**src/rtl/unary_digit_collect_if.sv**
```systemverilog
// rtl/unary_digit_collect_if.sv - collected digit handshake bundle
// Master drives the digit result; slave returns ready.
interface unary_digit_collect_if #(
  parameter int CW = 4
);
  logic [CW-1:0] digit;
  logic          carry;
  logic          ovf;
  logic          valid;
  logic          ready;

  modport master (output digit, output carry, output ovf, output valid, input ready);
  modport slave  (input digit, input carry, input ovf, input valid, output ready);
endinterface

```
**src/rtl/unary_digit_collect.sv**
```systemverilog
// rtl/unary_digit_collect.sv - unary mod-MOD pulse train to binary digit collector
// Counts adder dout pulses in the write phase and emits digit + carry on valid/ready.
module unary_digit_collect #(
  parameter int MOD = 13,
  parameter int CW  = 4
) (
  input  logic                    clk,
  input  logic                    rst,
  input  logic                    en,
  input  logic                    read_or_write,
  input  logic                    din,
  input  logic                    cin,
  output logic                    overrun,
  unary_digit_collect_if.master   dig_if
);

  typedef enum logic [1:0] {IDLE, ARM, COUNT, VALID} state_t;

  state_t          state, state_nxt;
  logic [CW-1:0]   cnt;
  logic            ovf_int;
  logic            carry_acc;
  logic [CW-1:0]   digit_q;
  logic            carry_q;
  logic            ovf_q;
  logic            valid_q;

  logic            accept;
  logic            acc_or;
  logic            cnt_clr;
  logic            cnt_inc;
  logic            load;
  logic            set_ovr;

  assign accept = valid_q && dig_if.ready;

  always_ff @(posedge clk or posedge rst) begin
    if (rst) state <= IDLE;
    else     state <= state_nxt;
  end

  // Acceptance wins over en so a stalled stage can still drain its result.
  always_comb begin
    state_nxt = state;
    acc_or    = 1'b0;
    cnt_clr   = 1'b0;
    cnt_inc   = 1'b0;
    load      = 1'b0;
    set_ovr   = 1'b0;
    if (accept) begin
      state_nxt = IDLE;
    end else if (en) begin
      case (state)
        IDLE: begin
          if (!read_or_write) begin
            acc_or = 1'b1;
          end else begin
            cnt_clr   = 1'b1;
            state_nxt = ARM;
          end
        end
        ARM: begin
          // Registered adder C lags by one cycle, so its last read value lands here.
          acc_or    = 1'b1;
          state_nxt = read_or_write ? COUNT : IDLE;
        end
        COUNT: begin
          if (read_or_write && din) begin
            cnt_inc = 1'b1;
          end else begin
            load      = 1'b1;
            state_nxt = VALID;
          end
        end
        VALID: begin
          if (!read_or_write) set_ovr = 1'b1;
        end
        default: state_nxt = IDLE;
      endcase
    end
  end

  always_ff @(posedge clk or posedge rst) begin
    if (rst) begin
      cnt       <= '0;
      ovf_int   <= 1'b0;
      carry_acc <= 1'b0;
      digit_q   <= '0;
      carry_q   <= 1'b0;
      ovf_q     <= 1'b0;
      valid_q   <= 1'b0;
      overrun   <= 1'b0;
    end else begin
      if (accept) begin
        valid_q   <= 1'b0;
        carry_acc <= 1'b0;
        ovf_int   <= 1'b0;
      end
      if (acc_or)  carry_acc <= carry_acc | cin;
      if (cnt_clr) cnt <= '0;
      if (cnt_inc) begin
        if (cnt == CW'(MOD - 1)) ovf_int <= 1'b1;
        else                     cnt     <= cnt + 1'b1;
      end
      if (load) begin
        digit_q <= cnt;
        carry_q <= carry_acc;
        ovf_q   <= ovf_int;
        valid_q <= 1'b1;
      end
      if (set_ovr) overrun <= 1'b1;
    end
  end

  assign dig_if.digit = digit_q;
  assign dig_if.carry = carry_q;
  assign dig_if.ovf   = ovf_q;
  assign dig_if.valid = valid_q;

endmodule

```
**src/flat_wrapper.sv**
```systemverilog
// flat-port wrapper written by rule: the top's interface ports become plain ports
module unary_digit_collect_flat 
#(
  parameter int MOD = 13,
  parameter int CW  = 4
)
  (clk, rst, en, read_or_write, din, cin, overrun, dig_if_digit, dig_if_carry, dig_if_ovf, dig_if_valid, dig_if_ready);
  unary_digit_collect_if #(.CW(CW)) dig_if_i ();
  input  logic clk;
  input  logic rst;
  input  logic en;
  input  logic read_or_write;
  input  logic din;
  input  logic cin;
  output logic overrun;
  output wire logic [$bits(dig_if_i.digit)-1:0] dig_if_digit;
  output wire logic [$bits(dig_if_i.carry)-1:0] dig_if_carry;
  output wire logic [$bits(dig_if_i.ovf)-1:0] dig_if_ovf;
  output wire logic [$bits(dig_if_i.valid)-1:0] dig_if_valid;
  input wire logic [$bits(dig_if_i.ready)-1:0] dig_if_ready;
  assign dig_if_digit = dig_if_i.digit;
  assign dig_if_carry = dig_if_i.carry;
  assign dig_if_ovf = dig_if_i.ovf;
  assign dig_if_valid = dig_if_i.valid;
  assign dig_if_i.ready = dig_if_ready;
  unary_digit_collect #(.MOD(MOD), .CW(CW)) u_core (.clk(clk), .rst(rst), .en(en), .read_or_write(read_or_write), .din(din), .cin(cin), .overrun(overrun), .dig_if(dig_if_i));
endmodule
```
**config.mk**
```make
export PLATFORM = asap7
export DESIGN_NAME = unary_digit_collect_flat
export DESIGN_NICKNAME = d
export VERILOG_FILES = /design/src/rtl/unary_digit_collect_if.sv /design/src/rtl/unary_digit_collect.sv /design/src/flat_wrapper.sv
export SDC_FILE = /design/constraint.sdc
export NUM_CORES = 1
export LEC_CHECK = 0
export BUFFER_PORTS_ARGS = -buffer_cell BUFx2_ASAP7_75t_R
export CAP_MARGIN = 10
export CORE_MARGIN = 0.5
export CORE_UTILIZATION = 55
export CORNER = TC
export CTS_CLUSTER_DIAMETER = 30
export CTS_CLUSTER_SIZE = 14
export DETAILED_ROUTE_END_ITERATION = 7
export PLACE_DENSITY = 0.79
export SLEW_MARGIN = 25
export SYNTH_ARGS = -nofsm -noshare
export SYNTH_HDL_FRONTEND = slang
export SYNTH_SLANG_ARGS = --single-unit
```
**constraint.sdc**
```tcl
# times in ps, capacitances in fF
create_clock -name clk -period 220 [get_ports clk]
set_clock_uncertainty 10 [all_clocks]
set_input_delay 66 -clock clk [delete_from_list [all_inputs] [get_ports clk]]
set_output_delay 66 -clock clk [all_outputs]
set_load 3 [all_outputs]
```
==> impl_metrics.csv, run 1 <==
group,metric,value,unit
route,drc,0,
placement,gp_congestion,0.518,
setup_path,cp_max_fo,2,
timing,min_period,228,ps
setup_path,critPathCaptureType,"output pin",
hold_path,hold_end,"u_core.dig_if.valid",
clock_network,cts_hold_buf,0,
synth,yosysTopAreaCellShare,0.488,
route,avgViaCountPerCell,5.43,
pwr,ir_drop,9880,uV
hold_path,holdCritPathClass,"input pin to register",
synth,ys_ff_latch,16,
status,status,"finished, violations left",
grt,grt-ovfl-total,0,
timing,fmax,4380,MHz
setup_path,cp-start-kind,"register",
setup_path,cp.required,144,ps
grt,top_usage_layer,"M3",
route,drt_wl_total,226,um
final_layout,drive_above_1_share,0.430,
grt,grt_pass1_wl,377,um
final_layout,final_cell_mix,"28 x BUFx3, 16 x INVx1, 16 x DFFASRHQNx1, 16 x TIEHIx1, 9 x BUFx2",
final_layout,nFillCells,94,
grt,grt_pass1_vias,928,
grt,grtUsagem4,0.0126,
final_layout,final_common_cell,"BUFx3",
route,m2_length,77,um
synth,synth.largest_area_cell,"DFFASRHQNx1",
timing,rsz0062_at_grt,"true",
synth,yosysWarnings,1,
placement,post-dp-hpwl,159,um
synth,avgSynthCellArea,0.140,um^2
timing,whs,40.8,ps
grt,use_m2,0.186,
clock_network,htreeDepth,1,
synth,synth_ff_type,"DFFASRHQNx1",
placement,io_buffers,14,
die,die_w,5.76,um
synth,async_flop_share,1.00,
synth,ys_types,23,
die,num_io_pins,15,
route,route.m3.wl,128,um
timing,finalSetupTns,-8.21,ps
synth,yosysSeqAreaShare,0.488,
timing,setup_ws,-8.21,ps
synth,syn_area,12.4,um^2
final_layout,diodes,0,
clock_network,numCtsBuffers,3,
job,drv_cap,0,
setup_path,reg2reg_depth,4,
setup_path,ff2ff_setup_slack,0.8,ps
clock_network,clkLatencyLatePin,42,ps
grt,use_m3,0.194,
synth,yosys-top-cells-area,"DFFASRHQNx1 49%, INVx1 6.0%, AND3x1 5.6%, AOI21x1 5.6%, OA21x2 4.1%",
timing,layout_worst_path_cycle_share,1.04,
setup_path,r2r_start,"u_core.dig_if.valid",
route,num_vias,955,
final_layout,final_nets,151,
timing,finalSetupViolCount,1,
timing,relSlewSlack,0.586,
hold_path,hold_depth,3,
setup_path,r2r_end,"u_core.cnt[0]",
die,core_area,21.6,um^2
route,m4_wirelength,11,um
status,violations,"negative setup slack",
clock_network,cts_tree,"done",
placement,dpl-instance-area,15.7,um^2
die,die_area,33.1,um^2
grt,grt_max_degree,17,
grt,grt.total_usage,0.0890,
pwr,power.density,24000,nW/um^2
timing,drv_slew,0,
final_layout,syn2layout_area_growth,39.2,%
clock_network,cts_sinks,16,
clock_network,clkSlewWorstSetupHoldPaths,26,ps
route,ant_nets,0,
route,drtIter0Drc,8,
hold_path,hp-start,"dig_if_ready",
final_layout,fin_area,17.3,um^2
setup_path,cp.arrival,152,ps
timing,tightest_slew,133,ps
route,firstDrtPassIters,3,
synth,synth_cells,89,
clock_network,clockBufferDepth,2,
pwr,leakagePower,13.0,nW
clock_network,root_buffer,"BUFx2",
die,dieHeight,5.76,um
die,initial_core_util,0.577,
timing,finalHoldViolations,0,
die,rows,17,
route,wl_per_cell,1.28,um
setup_path,critPathKind,"register to output pin",
synth_stat cells, types with 2 or more instances:
| cell | instances |
|---|---|
| NAND2x2 | 2 |
| DFFASRHQNx1 | 16 |
| INVx2 | 2 |
| OA21x2 | 5 |
| AO21x1 | 5 |
| INVx1 | 17 |
| AOI21x1 | 6 |
| OA211x2 | 4 |
| NOR2x1 | 4 |
| AND4x1 | 3 |
| AND3x1 | 8 |
| NAND2x1 | 3 |
| AND2x2 | 4 |
registers in the layout (all words and copies together), names as in the netlist:
signal,flops
u_core.cnt,4
u_core.dig_if.digit,4
u_core.state,2
u_core.carry_acc,1
u_core.dig_if.carry,1
u_core.dig_if.ovf,1
u_core.dig_if.valid,1
u_core.overrun,1
u_core.ovf_int,1
per-stage QoR:
stage               setup WS [ps]   util  std cells  total power, mW
floorplan                    14.1      -        104            0.277
global placement            -4.15  0.730        160            0.319
detailed placement          -7.18  0.730        160            0.322
CTS                         -3.99  0.784        172            0.398
global route                -12.3  0.803        176            0.428
finish                      -8.21  0.803        176            0.416
worst max path at each step:
stage / startpoint / to / slack [ps] / cells after the start
floorplan: u_core.state[1] / u_core.cnt[0] / 14 / 4
global placement: read_or_write / u_core.dig_if.digit[2] / -4 / 5
detailed placement: read_or_write / u_core.dig_if.ovf / -7 / 5
CTS: u_core.dig_if.valid / dig_if_valid / -4 / 2
global route: u_core.dig_if.valid / dig_if_valid / -12 / 2
finish: u_core.dig_if.valid / dig_if_valid / -8 / 2
power breakdown:
group | total (mW) | internal [mW] | switching (mW)
clock | 0.0386 | 0.0142 | 0.0244
sequential | 0.154 | 0.125 | 0.0287
combinational | 0.224 | 0.120 | 0.103
total | 0.416 | 0.260 | 0.156
metal layers:
| layer | part of all wire | vias to the layer above |
|---|---|---|
| M1 | - | 387 |
| M2 | 0.34 | 508 |
| M3 | 0.57 | 50 |
| M4 | 0.049 | 10 |
| M5 | 0.035 | 0 |
| M6 | 0 | 0 |
| M7 | 0 | - |
critical path: stages, from the launching register on:
cell	delay [ps]
DFFASRHQNx1	72
INVx2	17
BUFx6f	20
repair_timing:
item	4_1_cts	5_1_grt
pin swaps	2	3
resized for setup	6	4
gates cloned	1	0
setup buffers	8	4
setup endpoints to repair	7	11
kinds of logic after synthesis:
family	synth area share
AND/OR/NAND/NOR	0.226
AO/OA/AOI/OAI	0.202
buffers and inverters	0.0809
flip-flops	0.488
other	0.00352
layout make-up:
cell class	instances	area, um^2	area share
Tie cell	16	0.700	0.0404
Clock buffer	3	0.219	0.0126
Tap cell	34	0.991	0.0573
Multi-Input combinational cell	53	5.42	0.313
Sequential cell	16	6.07	0.350
Timing Repair Buffer	35	3.03	0.175
Inverter	19	0.875	0.0505
(Power assumes the default switching activity.)
==> run 2, diff against run 1 <==
Settings changed: CTS_CLUSTER_DIAMETER 30 to 25, MAX_ROUTING_LAYER set to M5.
==> impl_metrics.csv, run 2 (synthesis results as in run 1) <==
group,metric,value,unit
grt,grt-ovfl-total,0,
setup_path,r2r_end,"u_core.cnt[0]",
clock_network,clkLatencyLatePin,42,ps
timing,relSlewSlack,0.590,
route,drtIter0Drc,9,
final_layout,syn2layout_area_growth,39.2,%
route,drt_wl_total,233,um
grt,grt.total_usage,0.116,
status,violations,"negative setup slack",
placement,dpl-instance-area,15.7,um^2
timing,layout_worst_path_cycle_share,1.04,
grt,grt_pass1_vias,931,
hold_path,hold_depth,3,
final_layout,final_common_cell,"BUFx3",
die,initial_core_util,0.577,
status,status,"finished, violations left",
setup_path,critPathSlowestCell,"DFFASRHQNx1",
placement,gp_congestion,0.505,
die,die_area,33.1,um^2
route,firstDrtPassIters,2,
route,avgViaCountPerCell,5.62,
placement,pre_cts_ws,-6.99,ps
hold_path,hp-start,"dig_if_ready",
setup_path,crit_family,"flip-flops",
route,drc,0,
timing,min_period,230,ps
setup_path,critPathMaxStageDelay,74,ps
placement,post-dp-hpwl,162,um
setup_path,crit_cells,2,
timing,finalSetupViolCount,2,
timing,drv_slew,0,
clock_network,cts_tree,"done",
setup_path,r2r_start,"u_core.dig_if.valid",
setup_path,reg2reg_depth,4,
placement,io_buffers,14,
timing,fmax,4360,MHz
setup_path,critPathKind,"register to output pin",
pwr,power.density,24100,nW/um^2
setup_path,crit_chain,"INVx2 > BUFx6f",
route,wl_per_cell,1.32,um
grt,grt_max_degree,17,
die,core_area,21.6,um^2
timing,tightest_slew,131,ps
route,num_vias,989,
timing,finalHoldViolations,0,
setup_path,critPathCaptureType,"output pin",
clock_network,cts_sinks,16,
clock_network,cts_hold_buf,0,
die,num_io_pins,15,
setup_path,cp_max_fo,2,
pwr,leakagePower,13.0,nW
setup_path,cp.arrival,154,ps
route,ant_nets,0,
final_layout,drive_above_1_share,0.430,
clock_network,htreeDepth,1,
clock_network,numCtsBuffers,3,
die,die_w,5.76,um
final_layout,nFillCells,103,
final_layout,diodes,0,
pwr,ir_drop,8990,uV
final_layout,final_nets,151,
setup_path,ff2ff_setup_slack,-3,ps
hold_path,holdCritPathClass,"input pin to register",
clock_network,root_buffer,"BUFx2",
clock_network,clkSlewWorstSetupHoldPaths,27,ps
timing,rsz0062_at_grt,"true",
timing,finalSetupTns,-12.5,ps
grt,grt_pass1_wl,386,um
final_layout,final_cell_mix,"28 x BUFx3, 16 x INVx1, 16 x DFFASRHQNx1, 16 x TIEHIx1, 9 x BUFx2",
die,rows,17,
timing,setup_ws,-9.61,ps
clock_network,clockBufferDepth,2,
final_layout,fin_area,17.3,um^2
die,dieHeight,5.76,um
setup_path,cp-start-kind,"register",
setup_path,cp.required,144,ps
setup_path,worst-path-buf-inv,2,
hold_path,hold_end,"u_core.dig_if.valid",
job,drv_cap,0,
[run 2: cell counts in the layout (fill, tap and decap cells not counted)]
No cell type changed its count.
[run 2: worst max-delay path by stage]
stage / start / endpoint / slack (ps)
floorplan: u_core.state[1] / u_core.cnt[0] / 14
finish: u_core.dig_if.valid / dig_if_valid / -10
global placement: read_or_write / u_core.dig_if.digit[2] / -4
global route: u_core.dig_if.valid / dig_if_valid / -11
detailed placement: read_or_write / u_core.dig_if.ovf / -7
CTS: u_core.dig_if.valid / dig_if_valid / -4
[run 2: power by group]
group          internal (mW)  switching [mW]
Clock                 0.0142          0.0250
Sequential             0.125          0.0284
Combinational          0.121           0.104
Total                  0.260           0.158
[run 2: stage by stage]
stage / utilization / hold slack [ps] / total power [mW] / instances
floorplan: - / 46.1 / 0.277 / 104
CTS: 0.784 / 39.5 / 0.399 / 172
finish: 0.803 / 39.6 / 0.418 / 176
global route: 0.803 / 39.6 / 0.430 / 176
detailed placement: 0.730 / 48.4 / 0.323 / 160
global placement: 0.730 / 48.2 / 0.319 / 160
[run 2: worst reg2reg max path: stages, from the launching register on]
cell and delay [ps]:
DFFASRHQNx1 74, BUFx3 30, OA21x2 33, AOI22x1 27, AO32x2 33
[run 2: final cells by class]
type	instances	area, um^2	share of cell area
Sequential cell	16	6.07	0.350
Inverter	19	0.875	0.0505
Timing Repair Buffer	35	3.03	0.175
Tap cell	34	0.991	0.0573
Tie cell	16	0.700	0.0404
Multi-Input combinational cell	53	5.42	0.313
Clock buffer	3	0.219	0.0126
[run 2: metal layers]
metal | wire, um | global-route usage
M2 | 79 | 0.191
M3 | 130 | 0.198
M4 | 15 | 0.0114
M5 | 8 | 0.0326
M6 | 0 | -
M7 | 0 | -
[run 2: what timing repair did]
action                     4_1_cts  5_1_grt
resized for setup                7        3
gates cloned                     1        0
setup buffers                    8        4
pin swaps                        2        3
setup endpoints to repair        7       11
==> run 3, diff against run 2 <==
Settings changed: CORE_UTILIZATION 55 to 25, PLACE_DENSITY 0.79 to not set, SKIP_LAST_GASP set to 1.
==> impl_metrics.csv, run 3 (synthesis results as in run 1) <==
group,metric,value,unit
placement,dpl-instance-area,16.2,um^2
timing,layout_worst_path_cycle_share,1.02,
route,num_vias,972,
pwr,swShare,0.365,
final_layout,final_nets,151,
clock_network,cts_sinks,16,
clock_network,numCtsBuffers,3,
die,num_io_pins,15,
final_layout,diodes,0,
placement,io_buffers,14,
timing,whs,36.5,ps
status,status,"finished, violations left",
setup_path,worstSetupStartpoint,"u_core.dig_if.valid",
timing,relSlewSlack,0.567,
timing,drv_slew,0,
grt,grt.total_usage,0.0608,
status,violations,"negative setup slack",
die,die_w,8.05,um
die,die_area,64.9,um^2
clock_network,cts_hold_buf,0,
setup_path,cp-start-kind,"register",
pwr,leakagePower,13.2,nW
grt,grt_max_degree,17,
placement,post-dp-hpwl,179,um
clock_network,htreeDepth,1,
final_layout,fin_area,17.9,um^2
timing,rsz0062_at_grt,"true",
setup_path,critPathCaptureType,"output pin",
route,wl_per_cell,1.22,um
die,initial_core_util,0.265,
setup_path,cp.required,144,ps
final_layout,final_common_cell,"BUFx3",
setup_path,r2r_start,"u_core.dig_if.valid",
hold_path,hold_end,"u_core.dig_if.valid",
pwr,sequentialPowerShare,0.354,
die,dieHeight,8.05,um
clock_network,clkLatencyLatePin,44,ps
setup_path,cp_max_fo,2,
route,avgViaCountPerCell,5.04,
final_layout,syn2layout_area_growth,44.3,%
grt,grt_pass1_wl,394,um
timing,min_period,223,ps
grt,grt-ovfl-total,0,
pwr,netSwitchingPower,0.158,mW
clock_network,clockBufferDepth,2,
route,route.m3.wl,115,um
pwr,clkPwrFrac,0.131,
pwr,internal_power,0.274,mW
timing,fmax,4480,MHz
route,m4_wirelength,21,um
route,m2_length,94,um
die,core_area,47.0,um^2
die,rows,25,
hold_path,holdCritPathClass,"input pin to register",
grt,grt_pass1_vias,921,
clock_network,cts_tree,"done",
pwr,power_frac_comb,0.515,
pwr,ir_drop,3200,uV
setup_path,reg2reg_depth,4,
route,firstDrtPassIters,3,
pwr,power.total,0.431,mW
placement,placed_cells,176,
timing,finalSetupViolCount,2,
hold_path,hold_depth,3,
route,ant_nets,0,
final_layout,final_cell_mix,"28 x BUFx3, 16 x INVx1, 16 x DFFASRHQNx1, 16 x TIEHIx1, 9 x BUFx2",
pwr,power.density,24000,nW/um^2
final_layout,layout.cells.non_filler,193,
setup_path,critPathKind,"register to output pin",
job,drv_cap,0,
final_layout,drive_above_1_share,0.434,
route,drtIter0Drc,19,
placement,pre_cts_ws,-8.31,ps
timing,tightest_slew,139,ps
clock_network,root_buffer,"BUFx2",
route,drt_wl_total,235,um
timing,setup_ws,-3.40,ps
setup_path,ff2ff_setup_slack,6,ps
placement,gp_congestion,0.545,
route,drc,0,
timing,finalHoldViolations,0,
setup_path,cp.arrival,147,ps
clock_network,clkSlewWorstSetupHoldPaths,30,ps
setup_path,r2r_end,"u_core.cnt[0]",
hold_path,hp-start,"dig_if_ready",
==> run 3: changes by cell type in the layout (fill, tap and decap cells not counted) <==
cell,delta
BUFx8,+1
==> run 3: worst max path at each step <==
| stage | end | slack, ps | cells past startpoint |
|---|---|---|---|
| global route | dig_if_valid | -9 | 2 |
| global placement | u_core.dig_if.digit[2] | -5 | 5 |
| detailed placement | u_core.dig_if.digit[3] | -8 | 5 |
| CTS | dig_if_valid | -5 | 2 |
| floorplan | u_core.cnt[0] | 14 | 4 |
| finish | dig_if_valid | -3 | 2 |
==> run 3: power by group through the flow <==
stage	combinational (mW)	clock, mW	sequential (mW)
after detailed placement	0.164	0	0.160
after global placement	0.161	0	0.159
after floorplan	0.120	0	0.158
after CTS	0.210	0.0580	0.153
final	0.222	0.0565	0.153
after global routing	0.232	0.0606	0.155
==> run 3: what timing repair did <==
action / in CTS / in global routing
pin swaps: 0 / 2
setup buffers: 8 / 4
resized for setup: 10 / 0
setup endpoints to repair: 8 / 19
gates cloned: 0 / 1
==> run 3: per-stage QoR <==
step | utilization | setup TNS, ps
finish | 0.382 | -3.71
global route | 0.382 | -43.1
CTS | 0.372 | -11.8
detailed placement | 0.345 | -54.2
global placement | 0.345 | -32.0
floorplan | - | 0
==> run 3: per-layer routing <==
metal / GRT usage / up-vias / share of wire
M1: - / 388 / -
M2: 0.106 / 520 / 0.40
M3: 0.0929 / 56 / 0.49
M4: 0.0164 / 8 / 0.089
M5: 0.0126 / 0 / 0.017
M6: - / 0 / 0
M7: - / - / 0
==> run 3: area by class of cell <==
class / instances / area, um^2
Tap cell: 50 / 1.46
Tie cell: 16 / 0.700
Sequential cell: 16 / 6.07
Fill cell: 244 / 29.1
Clock buffer: 4 / 0.394
Multi-Input combinational cell: 53 / 5.42
Timing Repair Buffer: 35 / 3.03
Inverter: 19 / 0.875
==> run 3: worst max-delay path, cell delays in order, from the launching register on <==
cell	delay (ps)
DFFASRHQNx1	70
INVx2	15
BUFx6f	19
